File: src/rtl/rv32_pkg.sv
// rv32_pkg: types shared by the writeback arbiter and its result FIFO.
//   wb_entry_t : one buffered register-file write (file select, rd, data).
package rv32_pkg;

  typedef struct packed {
    logic        fp;    // 1 = FP register file, 0 = integer register file
    logic [4:0]  rd;
    logic [31:0] data;
  } wb_entry_t;

endpackage

File: src/rtl/rv32_writeback_arbiter_if.sv
// rv32_writeback_arbiter_if: result-source handshakes into the writeback arbiter.
//   pipe_* : in-order pipeline result, held upstream while pipe_stall_o is high.
//   lu_*   : long-latency unit (divide/FP) result, valid/ready handshake.
// master = result sources, slave = arbiter.
interface rv32_writeback_arbiter_if;
  logic        pipe_valid_i;
  logic        pipe_fp_i;
  logic [4:0]  pipe_rd_i;
  logic [31:0] pipe_data_i;
  logic        pipe_stall_o;

  logic        lu_valid_i;
  logic        lu_ready_o;
  logic        lu_fp_i;
  logic [4:0]  lu_rd_i;
  logic [31:0] lu_data_i;

  modport master (
    output pipe_valid_i, pipe_fp_i, pipe_rd_i, pipe_data_i,
    input  pipe_stall_o,
    output lu_valid_i, lu_fp_i, lu_rd_i, lu_data_i,
    input  lu_ready_o
  );

  modport slave (
    input  pipe_valid_i, pipe_fp_i, pipe_rd_i, pipe_data_i,
    output pipe_stall_o,
    input  lu_valid_i, lu_fp_i, lu_rd_i, lu_data_i,
    output lu_ready_o
  );
endinterface

File: src/rtl/rv32_wb_fifo.sv
// rv32_wb_fifo: FIFO of pending long-latency writeback entries.
//   clk_i, rst_n_i : clock, async active-low reset (clears pointers and count)
//   push_i, din_i  : enqueue (ignored when full)
//   pop_i, dout_o  : dequeue; dout_o shows the head whenever not empty
//   full_o, empty_o, count_o : occupancy status
module rv32_wb_fifo
  import rv32_pkg::*;
#(
  parameter int DEPTH = 2
) (
  input  logic                         clk_i,
  input  logic                         rst_n_i,
  input  logic                         push_i,
  input  logic                         pop_i,
  input  wb_entry_t                    din_i,
  output wb_entry_t                    dout_o,
  output logic                         full_o,
  output logic                         empty_o,
  output logic [$clog2(DEPTH+1)-1:0]   count_o
);

  localparam int PW = (DEPTH > 1) ? $clog2(DEPTH) : 1;
  localparam int CW = $clog2(DEPTH + 1);

  wb_entry_t       mem [DEPTH];
  logic [PW-1:0]   wr_ptr;
  logic [PW-1:0]   rd_ptr;
  logic            do_push;
  logic            do_pop;

  // Depth need not be a power of two, so wrap explicitly.
  function automatic logic [PW-1:0] ptr_inc(input logic [PW-1:0] p);
    return (p == PW'(DEPTH - 1)) ? '0 : p + 1'b1;
  endfunction

  assign full_o  = (count_o == CW'(DEPTH));
  assign empty_o = (count_o == '0);
  assign do_push = push_i && !full_o;
  assign do_pop  = pop_i && !empty_o;
  assign dout_o  = mem[rd_ptr];

  always_ff @(posedge clk_i or negedge rst_n_i) begin
    if (!rst_n_i) begin
      wr_ptr  <= '0;
      rd_ptr  <= '0;
      count_o <= '0;
    end else begin
      if (do_push) wr_ptr <= ptr_inc(wr_ptr);
      if (do_pop)  rd_ptr <= ptr_inc(rd_ptr);
      case ({do_push, do_pop})
        2'b10:   count_o <= count_o + 1'b1;
        2'b01:   count_o <= count_o - 1'b1;
        default: count_o <= count_o;
      endcase
    end
  end

  // Storage needs no reset: entries are only visible through count/pointers.
  always_ff @(posedge clk_i) begin
    if (do_push) mem[wr_ptr] <= din_i;
  end

endmodule

File: src/rtl/rv32_writeback_arbiter.sv
// rv32_writeback_arbiter: merges pipeline and long-latency results onto the
// integer and FP register-file write ports, one arbitration per file.
//   clk_i, rst_n_i   : clock, async active-low reset
//   wb (slave)       : pipeline and long-latency source handshakes
//   reg_write_*_o    : registered integer write port (x0 writes suppressed)
//   fp_reg_write_*_o : registered FP write port
//   buffer_count_o   : long-latency FIFO occupancy
// Optional feature macro: RV32_WB_BYPASS_EN -- a long-latency result that finds
// the FIFO empty and its file unclaimed is written directly (1-cycle latency).
module rv32_writeback_arbiter
  import rv32_pkg::*;
#(
  parameter int FIFO_DEPTH   = 2,
  parameter int STARVE_LIMIT = 4
) (
  input  logic                              clk_i,
  input  logic                              rst_n_i,
  rv32_writeback_arbiter_if.slave           wb,
  output logic                              reg_write_enable_o,
  output logic [4:0]                        reg_write_address_o,
  output logic [31:0]                       reg_write_data_o,
  output logic                              fp_reg_write_enable_o,
  output logic [4:0]                        fp_reg_write_address_o,
  output logic [31:0]                       fp_reg_write_data_o,
  output logic [$clog2(FIFO_DEPTH+1)-1:0]   buffer_count_o
);

  localparam int SW = $clog2(STARVE_LIMIT + 1);

  wb_entry_t       head;
  wb_entry_t       lu_entry;
  wb_entry_t       pipe_entry;
  wb_entry_t       int_d;
  wb_entry_t       fp_d;
  logic            int_we_d;
  logic            fp_we_d;
  logic            fifo_full;
  logic            fifo_empty;
  logic            fifo_push;
  logic            fifo_pop;
  logic            pipe_accept;
  logic            lu_fire;
  logic            head_blocked;
  logic            bypass;
  logic [SW-1:0]   starve_cnt;

  assign lu_entry   = '{fp: wb.lu_fp_i,   rd: wb.lu_rd_i,   data: wb.lu_data_i};
  assign pipe_entry = '{fp: wb.pipe_fp_i, rd: wb.pipe_rd_i, data: wb.pipe_data_i};

  assign wb.pipe_stall_o = (starve_cnt == SW'(STARVE_LIMIT));
  assign wb.lu_ready_o   = !fifo_full;

  assign pipe_accept  = wb.pipe_valid_i && !wb.pipe_stall_o;
  assign lu_fire      = wb.lu_valid_i && wb.lu_ready_o;
  // The pipeline wins its own file unless the head has starved long enough
  // to force a stall, at which point pipe_accept drops and the head goes.
  assign head_blocked = !fifo_empty && pipe_accept && (wb.pipe_fp_i == head.fp);
  assign fifo_pop     = !fifo_empty && !head_blocked;

`ifdef RV32_WB_BYPASS_EN
  assign bypass = lu_fire && fifo_empty && !(pipe_accept && (wb.pipe_fp_i == wb.lu_fp_i));
`else
  assign bypass = 1'b0;
`endif

  assign fifo_push = lu_fire && !bypass;

  rv32_wb_fifo #(.DEPTH(FIFO_DEPTH)) u_fifo (
    .clk_i   (clk_i),
    .rst_n_i (rst_n_i),
    .push_i  (fifo_push),
    .pop_i   (fifo_pop),
    .din_i   (lu_entry),
    .dout_o  (head),
    .full_o  (fifo_full),
    .empty_o (fifo_empty),
    .count_o (buffer_count_o)
  );

  // At most one source per file can be selected: pop excludes a same-file
  // pipeline write, and bypass only fires when the FIFO is empty.
  always_comb begin
    int_we_d = 1'b0;
    fp_we_d  = 1'b0;
    int_d    = '0;
    fp_d     = '0;
    if (pipe_accept) begin
      if (pipe_entry.fp) begin fp_we_d = 1'b1;  fp_d = pipe_entry; end
      else               begin int_we_d = 1'b1; int_d = pipe_entry; end
    end
    if (fifo_pop) begin
      if (head.fp) begin fp_we_d = 1'b1;  fp_d = head; end
      else         begin int_we_d = 1'b1; int_d = head; end
    end
    if (bypass) begin
      if (lu_entry.fp) begin fp_we_d = 1'b1;  fp_d = lu_entry; end
      else             begin int_we_d = 1'b1; int_d = lu_entry; end
    end
  end

  always_ff @(posedge clk_i or negedge rst_n_i) begin
    if (!rst_n_i) begin
      reg_write_enable_o     <= 1'b0;
      reg_write_address_o    <= '0;
      reg_write_data_o       <= '0;
      fp_reg_write_enable_o  <= 1'b0;
      fp_reg_write_address_o <= '0;
      fp_reg_write_data_o    <= '0;
    end else begin
      // x0 is hardwired zero; the entry is consumed but never written.
      reg_write_enable_o    <= int_we_d && (int_d.rd != 5'd0);
      fp_reg_write_enable_o <= fp_we_d;
      if (int_we_d && (int_d.rd != 5'd0)) begin
        reg_write_address_o <= int_d.rd;
        reg_write_data_o    <= int_d.data;
      end
      if (fp_we_d) begin
        fp_reg_write_address_o <= fp_d.rd;
        fp_reg_write_data_o    <= fp_d.data;
      end
    end
  end

  always_ff @(posedge clk_i or negedge rst_n_i) begin
    if (!rst_n_i) begin
      starve_cnt <= '0;
    end else if (fifo_pop) begin
      starve_cnt <= '0;
    end else if (head_blocked && (starve_cnt != SW'(STARVE_LIMIT))) begin
      starve_cnt <= starve_cnt + 1'b1;
    end
  end

endmodule

File: src/flat_wrapper.sv
// flat-port wrapper written by rule: the top's interface ports become plain ports
module rv32_writeback_arbiter_flat import rv32_pkg::*;
#(
  parameter int FIFO_DEPTH   = 2,
  parameter int STARVE_LIMIT = 4
)
  (clk_i, rst_n_i, reg_write_enable_o, reg_write_address_o, reg_write_data_o, fp_reg_write_enable_o, fp_reg_write_address_o, fp_reg_write_data_o, buffer_count_o, wb_pipe_valid_i, wb_pipe_fp_i, wb_pipe_rd_i, wb_pipe_data_i, wb_pipe_stall_o, wb_lu_valid_i, wb_lu_fp_i, wb_lu_rd_i, wb_lu_data_i, wb_lu_ready_o);
  rv32_writeback_arbiter_if wb_i ();
  input  logic clk_i;
  input  logic rst_n_i;
  output logic reg_write_enable_o;
  output logic [4:0] reg_write_address_o;
  output logic [31:0] reg_write_data_o;
  output logic fp_reg_write_enable_o;
  output logic [4:0] fp_reg_write_address_o;
  output logic [31:0] fp_reg_write_data_o;
  output logic [$clog2(FIFO_DEPTH+1)-1:0] buffer_count_o;
  input wire logic [$bits(wb_i.pipe_valid_i)-1:0] wb_pipe_valid_i;
  input wire logic [$bits(wb_i.pipe_fp_i)-1:0] wb_pipe_fp_i;
  input wire logic [$bits(wb_i.pipe_rd_i)-1:0] wb_pipe_rd_i;
  input wire logic [$bits(wb_i.pipe_data_i)-1:0] wb_pipe_data_i;
  output wire logic [$bits(wb_i.pipe_stall_o)-1:0] wb_pipe_stall_o;
  input wire logic [$bits(wb_i.lu_valid_i)-1:0] wb_lu_valid_i;
  input wire logic [$bits(wb_i.lu_fp_i)-1:0] wb_lu_fp_i;
  input wire logic [$bits(wb_i.lu_rd_i)-1:0] wb_lu_rd_i;
  input wire logic [$bits(wb_i.lu_data_i)-1:0] wb_lu_data_i;
  output wire logic [$bits(wb_i.lu_ready_o)-1:0] wb_lu_ready_o;
  assign wb_i.pipe_valid_i = wb_pipe_valid_i;
  assign wb_i.pipe_fp_i = wb_pipe_fp_i;
  assign wb_i.pipe_rd_i = wb_pipe_rd_i;
  assign wb_i.pipe_data_i = wb_pipe_data_i;
  assign wb_pipe_stall_o = wb_i.pipe_stall_o;
  assign wb_i.lu_valid_i = wb_lu_valid_i;
  assign wb_i.lu_fp_i = wb_lu_fp_i;
  assign wb_i.lu_rd_i = wb_lu_rd_i;
  assign wb_i.lu_data_i = wb_lu_data_i;
  assign wb_lu_ready_o = wb_i.lu_ready_o;
  rv32_writeback_arbiter #(.FIFO_DEPTH(FIFO_DEPTH), .STARVE_LIMIT(STARVE_LIMIT)) u_core (.clk_i(clk_i), .rst_n_i(rst_n_i), .wb(wb_i), .reg_write_enable_o(reg_write_enable_o), .reg_write_address_o(reg_write_address_o), .reg_write_data_o(reg_write_data_o), .fp_reg_write_enable_o(fp_reg_write_enable_o), .fp_reg_write_address_o(fp_reg_write_address_o), .fp_reg_write_data_o(fp_reg_write_data_o), .buffer_count_o(buffer_count_o));
endmodule
File: config.mk
export PLATFORM = ihp-sg13g2
export DESIGN_NAME = rv32_writeback_arbiter_flat
export DESIGN_NICKNAME = d
export VERILOG_FILES = /design/src/rtl/rv32_pkg.sv /design/src/rtl/rv32_writeback_arbiter_if.sv /design/src/rtl/rv32_wb_fifo.sv /design/src/rtl/rv32_writeback_arbiter.sv /design/src/flat_wrapper.sv
export SDC_FILE = /design/constraint.sdc
export NUM_CORES = 1
export LEC_CHECK = 0
export ABC_CLOCK_PERIOD_IN_PS = 3500
export BUFFER_PORTS_ARGS = -buffer_cell sg13g2_buf_2
export CORE_MARGIN = 20
export CORE_UTILIZATION = 51
export CTS_CLUSTER_SIZE = 6
export DETAILED_ROUTE_END_ITERATION = 16
export PLACE_DENSITY = 0.77
export SYNTH_ARGS = -nofsm -noshare
export SYNTH_HDL_FRONTEND = slang
export SYNTH_HIERARCHICAL = 1
export SYNTH_SLANG_ARGS = --single-unit
File: constraint.sdc
create_clock -name clk_i -period 3.5 [get_ports clk_i]
set_clock_uncertainty 0.05 [all_clocks]
set_input_delay 0.7 -clock clk_i [delete_from_list [all_inputs] [get_ports clk_i]]
set_output_delay 0.7 -clock clk_i [all_outputs]
set_load 0.01 [all_outputs]
Yosys cells after proc, flatten, opt, wreduce, memory -nomap -nowiden --
Memory sizes are Yosys's and may differ from the RTL's. Cells that the tools add are included. Widths: inputs -> output; s select.
Storage, ports and cells: memories kept 1, output and inout port bits 80, bits in writable memories 76, bits in registers 83
Memories:
- u_core.u_fifo.mem | words 2, width 38, rd ports 1, clocked after Yosys merged registers in 0, wr ports 1, RTL line rv32_wb_fifo.sv:25 | wb_entry_t mem [DEPTH];
Operators by class: equal/unequal tests 6, reduce and logical (&&, ||, !) cells 17, mux-type cells 23, $add $sub $neg 5
Operators by type and width (count):
- $mux 37 | 8
- $mux 1 | 12
- $logic_and 1x1->1 | 9
- $mux 3 | 2
- $reduce_bool 5->1 | 1
- $eq 2x2->1 const B | 2
- $logic_not 1->1 | 4
- $pmux 2 s2 | 1
- $reduce_bool 2->1 | 2
- $add 3x1->3 const B | 1
- $eq 3x3->1 const B | 1
- $ne 3x3->1 const B | 1
- $add 1x1->1 const B | 2
- $add 2x1->2 const B | 1
- $eq 2x1->1 const B | 1
- $logic_not 2->1 | 1
- $sub 2x1->2 const B | 1
- $eq 1x1->1 | 1

Depth between registers and ports, before layout --
Gate-level depths: netlist (run 1).
depth in word-level cells 10, mapped depth 9, gate-level depth less buffers 7

Hierarchy --
Netlist (run 1), hierarchy kept.
By module, submodules not included:
- rv32_writeback_arbiter | times used 1, area an instance 6837.3 µm², cells each 407
- rv32_wb_fifo | times used 1, area an instance 6397.6 µm², cells each 228

Least setup slack after synthesis (run 1) --
Ideal clock, no wire load.
kind input to register, start point input port wb_lu_valid_i, end point memory u_core/u_fifo/mem[0][0] in the netlist's numbering, buffers on the path 2, data arrival time 1.447 ns, required time 3.328 ns, stages 6, setup slack 1.882 ns, setup time 0.122 ns, cells stage by stage nor2b_1 -> inv_1 -> nor3_2 -> buf_8 -> buf_8 -> mux2_1
On the way: cells in the longest elaborated chain, start to end 4
RTL lines:
- from (decl) | RTL line flat_wrapper.sv:23 | input wire logic [$bits(wb_i.lu_valid_i)-1:0] wb_lu_valid_i;
- $logic_and 1x1->1 | RTL line rv32_writeback_arbiter.sv:54 | assign lu_fire = wb.lu_valid_i && wb.lu_ready_o;
- $logic_and 1x1->1 | RTL line rv32_wb_fifo.sv:38 | assign do_push = push_i && !full_o;
- $mux 1 | RTL line rv32_wb_fifo.sv:60 | if (do_push) mem[wr_ptr] <= din_i;
- $mux 1 (not written as such) | RTL line rv32_wb_fifo.sv:60
- to (decl) | RTL line rv32_wb_fifo.sv:25
Every way passes these cells.

Worst setup path after layout (run 1) --
start point register u_core.u_fifo.count_o[0], end point memory u_core/u_fifo/mem[0][25] in the netlist's numbering
On the way: cells in the longest elaborated chain, start to end 6
RTL lines:
- from (decl) | RTL line rv32_wb_fifo.sv:19 | output logic [$clog2(DEPTH+1)-1:0] count_o
- from (signal assigned) | RTL line rv32_wb_fifo.sv:51 | 2'b10: count_o <= count_o + 1'b1;
- from (signal assigned) | RTL line rv32_wb_fifo.sv:52 | 2'b01: count_o <= count_o - 1'b1;
- from (signal assigned) | RTL line rv32_wb_fifo.sv:53 | default: count_o <= count_o;
- $eq 2x2->1 | RTL line rv32_wb_fifo.sv:36 | assign full_o = (count_o == CW'(DEPTH));
- named net u_core.fifo_full | RTL line rv32_writeback_arbiter.sv:37 | logic fifo_full;
- $logic_not 1->1 | RTL line rv32_writeback_arbiter.sv:51 | assign wb.lu_ready_o = !fifo_full;
- $logic_and 1x1->1 | RTL line rv32_writeback_arbiter.sv:54
- named net u_core.fifo_push | RTL line rv32_writeback_arbiter.sv:39 | logic fifo_push;
- $logic_and 1x1->1 | RTL line rv32_wb_fifo.sv:38
- $mux 1 | RTL line rv32_wb_fifo.sv:60
- $mux 1 (not written as such) | RTL line rv32_wb_fifo.sv:60
The timed path passes the listed nets, and every way through them passes these cells.

==> flow_summary.toml, run 1 <==
[job]
drv_cap = 0

[synth]
yosysTopAreaCell = "dfrbpq_1"
yosys-mux-area-fraction_pct = 15.6
syn-instance-count = 635
synth_compound_area_share_pct = 10.8
synth_xor_xnor_area_share_pct = 0.548
yosysMostFrequentCell = "dfrbpq_1"
synth_comb_area_leader = "multiplexers"
syn_area_per_cell_um2 = 20.8
ys_types = 33
yosys-top-cells-area = "dfrbpq_1, mux2_1, a21oi_1, and2_1, a22oi_1"
synth_top_area_share_pct = 58.9
syn_area_um2 = 13200
synthTopCellsByCount = "dfrbpq_1, mux2_1, a21oi_1, nor2_1, and2_1"
yosys_warnings = 5
yosysSeqAreaShare_pct = 58.9
synth-simple-area-share_pct = 8.43
ys_ff_latch = 159
synth_flop_cell = "dfrbpq_1"

[timing]
slew_viol_final = 0
finalSetupViolations = 0
finalCritPeriodShare_pct = 58.8
tightest_slew_ns = 0.500
relSlewSlack_pct = 80.1
tns_ns = 0
fmax_mhz = 486
layout_setup_ws_ns = 1.44
fanout_violations = 1
min_period_ns = 2.06
finalHoldViolations = 0
grt_setup_unrepaired = "no"

[die]
io_pins = 160
fp.dieW_um = 201
row_count = 41
core-area_um2 = 24900
n_tap_cell = 0
die-area_um2 = 40400
die_h_um = 201
initial_core_util_pct = 53.1

[grt]
grt_pass1_wl_mm = 41.8
grt_usage_pct = 9.07
grt_max_degree = 17
overflow = 0
grt_pass1_vias = 5886
antenna_found_initial = 0

[final_layout]
multi_input_area_um2 = 4680
fin_nets = 1024
drive_gt1_share_pct = 23.1
syn_to_final_growth_pct = 26.0
final_area_um2 = 16700
fin_util_pct = 66.9
ff_latch_area_um2 = 7790
n_antenna_cell = 0
nFillCells = 1141

[power]
ir_worst_vdd_mv = 8.30
total_power_mw = 8.38
p_per_area_nw_per_um2 = 502
cellLeakagePower_nw = 646

[route]
drc_errors = 0
drt_pass1_iterations = 4
vias_per_cell = 5.91
vias = 5570
wl_per_cell_um = 29.1
antenna_left = 0
wirelength_mm = 27.5
drtIter0Drc = 297

[clock_network]
cts.clk_slew.worst_paths_ns = 0.03
clock_latency_ns = 0.37
clock_path_buffers = 3
cts_tree = "done"
cts-root-buf = "buf_8"
numCtsBuffers = 49
post-cts-setup-buffer-count = 0
hold_buffers = 0
post_cts_resized = 0
clock-sinks = 159
htreeDepth = 5

[placed_design]
gp_congestion = 0.533
placed_area_um2 = 15200
port_buffers = 159
hpwl_mm = 21.5
dp_slack_ns = 1.12

[worst_setup_path]
path_cells = "nand2b_2 > inv_2 > nor2b_1 > inv_1 > nor3_2 > buf_1 > buf_1 > mux2_1"
cpMostUsedCell = "buf_1"
cpPeakStageDelay_ns = 0.36
cp_max_fo = 8
critical_path_class = "reg -> reg"
worstPathArrival_ns = 2.26
cp.required_ns = 3.70
cp_slowest_cell = "nor3_2"
worstSetupEndpointType = "flop"
start_kind = "flop"

[status]
violations = "fanout limit"
status = "finished, violations left"

[worst_hold_path]
hold_class = "reg -> reg"
[registers in the layout, summed over array words and instances (netlist names)]
| name | count |
|---|---|
| u_core/u_fifo/mem | 76 |
| u_core/fp_reg_write_data_o | 32 |
| u_core/reg_write_data_o | 32 |
| u_core/fp_reg_write_address_o | 5 |
| u_core/reg_write_address_o | 5 |
| u_core/starve_cnt | 3 |
| u_core/u_fifo/count_o | 2 |
| u_core/fp_reg_write_enable_o | 1 |
| u_core/reg_write_enable_o | 1 |
| u_core/u_fifo/rd_ptr | 1 |
| u_core/u_fifo/wr_ptr | 1 |
[cells in the final DEF, fill, tap and decap left out, types with 12 or more instances in the layout]
master,count
o21ai_1,34
nor2_1,43
nand3_1,12
a22oi_1,32
and2_1,39
buf_8,34
buf_2,159
inv_1,37
nand2_1,12
mux2_1,114
dfrbpq_1,159
buf_16,16
buf_1,64
a21oi_1,80
tiehi,76
[report_power, final]
| group | switching (mW) | internal, mW | total (mW) |
|---|---|---|---|
| Sequential | 0.324 | 3.73 | 4.06 |
| Clock | 0.597 | 1.35 | 1.95 |
| Combinational | 1.17 | 1.20 | 2.37 |
| Total | 2.09 | 6.28 | 8.38 |
[layout make-up]
type / count / share of cell area (%)
tie: 76 / 3.31
sequential: 159 / 46.7
multi-input combinational: 396 / 28.1
inverter: 38 / 1.28
clock inverter: 1 / 0.0326
timing repair buffer: 224 / 11.6
clock buffer: 49 / 9.02
[metal layers]
layer | part of all wire [%] | up-vias | global-route usage, % | routed length [µm]
Metal4 | 2.4 | 0 | 0 | 668
Metal5 | 0 | - | 0 | 0
Metal3 | 42 | 116 | 13.8 | 11500
Metal2 | 56 | 2584 | 23.6 | 15300
Metal1 | - | 2870 | - | -
[worst max-delay path, delay by kind of cell, from the launching register on]
kind	cells	cell delay (ns)
DFF	1	0.26
and+or+nand+nor	3	0.74
buffers and inverters	4	0.69
muxes	1	0.20
[worst paths after layout]
check | startpoint | endpoint | slack, ns | depth (start not counted)
max in group asynchronous | rst_n_i | u_core/fp_reg_write_data_o[11]$_DFFE_PN0P_ | 2.15 | 4
min in group asynchronous | rst_n_i | u_core/reg_write_address_o[3]$_DFFE_PN0P_ | 0.54 | 1
max reg2reg | u_core/u_fifo/count_o[0]$_DFFE_PN0P_ | u_core/u_fifo/mem[0][25]$_DFFE_PP_ | 1.44 | 8
max | u_core/u_fifo/count_o[0]$_DFFE_PN0P_ | u_core/u_fifo/mem[0][25]$_DFFE_PP_ | 1.44 | 8
min reg2reg | u_core/reg_write_data_o[22]$_DFFE_PN0P_ | u_core/reg_write_data_o[22]$_DFFE_PN0P_ | 0.25 | 2
min | u_core/reg_write_data_o[22]$_DFFE_PN0P_ | u_core/reg_write_data_o[22]$_DFFE_PN0P_ | 0.25 | 2
[cells by family (layout without fill, tap and decap cells)]
family,after synthesis,in the layout
xor+xnor,5,5
mux,114,114
flops,159,159
buf+inv,79,312
compound gates,149,149
other cells,1,76
simple gates,128,128
[through the flow]
stage          hold WS (ns)  cells
2_1_floorplan         0.230    710
3_3_place_gp          0.238    893
3_5_place_dp          0.241    893
4_1_cts               0.251    943
5_1_grt               0.264    943
6_report              0.247    943
No activity file was read; power rests on OpenSTA's default activity.
==> run 2: changes to the inputs <==
Settings changed: ABC_CLOCK_PERIOD_IN_PS 3500 to 1700, CORE_UTILIZATION 51 to 50, PLACE_DENSITY 0.77 to 0.78.
Clock period 3.5 ns to 1.7 ns, I/O delays scaled along.
==> flow_summary.toml, run 2 (same netlist as run 1, synthesis figures left out) <==
[status]
violations = "fanout limit"
status = "finished, violations left"

[route]
vias_per_cell = 5.76
drtIter0Drc = 222
drc_errors = 0
vias = 5497
drt_pass1_iterations = 4
wl_per_cell_um = 28.5
antenna_left = 0
wirelength_mm = 27.2

[final_layout]
fin_nets = 1035
largest_reg_flops = 76
reg_top3 = "u_core/u_fifo/mem: 76 flops, u_core/fp_reg_write_data_o: 32 flops, u_core/reg_write_data_o: 32 flops"
syn_to_final_growth_pct = 26.9
layout_commonest_cell = "buf_2"
fin_util_pct = 65.2
n_antenna_cell = 0
drive_gt1_share_pct = 24.8
layout_common_cells = "buf_2, dfrbpq_1, mux2_1, a21oi_1, tiehi"
nFillCells = 1248
regMostFlops = "u_core/u_fifo/mem"
fin_cells = 954

[timing]
finalCritPeriodShare_pct = 93.5
slew_viol_final = 0
grt_setup_unrepaired = "no"
finalSetupViolations = 0
fanout_violations = 1
tightest_slew_ns = 0.367
finalHoldViolations = 0
fmax_mhz = 629
min_period_ns = 1.59
relSlewSlack_pct = 85.4
tns_ns = 0

[grt]
antenna_found_initial = 0
grt_pass1_vias = 5875
busiest_layer = "Metal2"
grtUsagemetal4_pct = 0.203
grt_max_degree = 17
grtUsagemetal2_pct = 22.1
overflow = 0
grt_usage_pct = 8.87
grt_use_metal3_pct = 14.0
grt_pass1_wl_mm = 41.7

[worst_setup_path]
cp.required_ns = 1.89
reg2reg_from = "u_core/u_fifo/rd_ptr$_DFFE_PN0P_"
path_cells = "buf_2 > mux2_1 > inv_1 > a21oi_1 > and2_2 > buf_1 > a22oi_1 > o21ai_1"
worstPathArrival_ns = 1.77
cp_slowest_cell = "dfrbpq_1"
cpPeakStageDelay_ns = 0.28
cp_max_fo = 8
worstSetupEndpointType = "flop"
critical_path_class = "reg -> reg"
startpoint = "u_core/u_fifo/rd_ptr$_DFFE_PN0P_"
start_kind = "flop"

[die]
n_tap_cell = 0
die_h_um = 203
initial_core_util_pct = 51.4
fp.dieW_um = 203
io_pins = 160
core-area_um2 = 25800
die-area_um2 = 41100
row_count = 42

[worst_hold_path]
hold_class = "in -> reg"
holdCritStartpoint = "wb_pipe_data_i[5]"

[placed_design]
hpwl_mm = 21.3
port_buffers = 159
gp_congestion = 0.572
placed_cells = 904

[clock_network]
htreeDepth = 5
clock_latency_ns = 0.37
cts_tree = "done"
post_cts_resized = 0
cts.clk_slew.worst_paths_ns = 0.03
post-cts-setup-buffer-count = 0
cts-root-buf = "buf_8"
clock_path_buffers = 3
hold_buffers = 0
clock-sinks = 159
numCtsBuffers = 49

[power]
ir_worst_vdd_mv = 6.55
cellLeakagePower_nw = 686
p_per_area_nw_per_um2 = 1030
total_power_mw = 17.3

[job]
drv_cap = 0
-- run 2: cell types whose count changed in the layout (fill, tap and decap cells not counted) --
cell / delta
buf_2: +17
buf_1: -7
and2_1: -1
and2_2: +1
buf_4: +1
-- run 2: power breakdown --
group	internal (mW)	switching, mW
registers	7.68	0.665
clock network	2.79	1.24
logic	2.54	2.41
-- run 2: area by class of cell --
type / count / area [µm²] / share of cell area (%)
repair buffers: 235 / 2050 / 12.2
inverters: 38 / 214 / 1.27
clock buffers: 49 / 1500 / 8.96
tie cells: 76 / 552 / 3.28
flip-flops and latches: 159 / 7790 / 46.4
multi-input cells: 396 / 4680 / 27.9
clock inverters: 1 / 5.44 / 0.0324
-- run 2: final timing paths --
| check | to | slack (ns) | cells after the start |
|---|---|---|---|
| worst max register to register | u_core/reg_write_data_o[22]$_DFFE_PN0P_ | 0.11 | 8 |
| worst max-delay path | u_core/reg_write_data_o[22]$_DFFE_PN0P_ | 0.11 | 8 |
| min in group asynchronous | u_core/u_fifo/count_o[0]$_DFFE_PN0P_ | 0.18 | 1 |
| worst min-delay path | u_core/fp_reg_write_data_o[5]$_DFFE_PN0P_ | 0.11 | 3 |
| max in group asynchronous | u_core/fp_reg_write_data_o[29]$_DFFE_PN0P_ | 1.01 | 3 |
| worst min register to register | u_core/reg_write_data_o[18]$_DFFE_PN0P_ | 0.25 | 2 |
-- run 2: routing by layer --
metal   share of wire [%]  wire length (µm)  up-vias
Metal1                  -                 -     2893
Metal5                  0                 0        -
Metal4                1.6               424        0
Metal3                 44             11900       90
Metal2                 55             14800     2514
-- run 2: critical path: cells and delay by family, from the launching register on --
family | cells | cell delay [ns]
buffers and inverters | 3 | 0.46
AO/OA/AOI/OAI | 3 | 0.29
flip-flops | 1 | 0.28
AND/OR/NAND/NOR | 1 | 0.23
multiplexers | 1 | 0.14
-- run 2: metrics by stage --
step	hold slack (ns)	area (µm²)	setup WS (ns)
after floorplan	0.230	13800	0.330
after global placement	0.238	15300	0.0376
after detailed placement	0.240	15300	-0.00122
after CTS	0.0778	16800	0.00681
after global routing	0.0729	16800	0.00568
final	0.106	16800	0.111
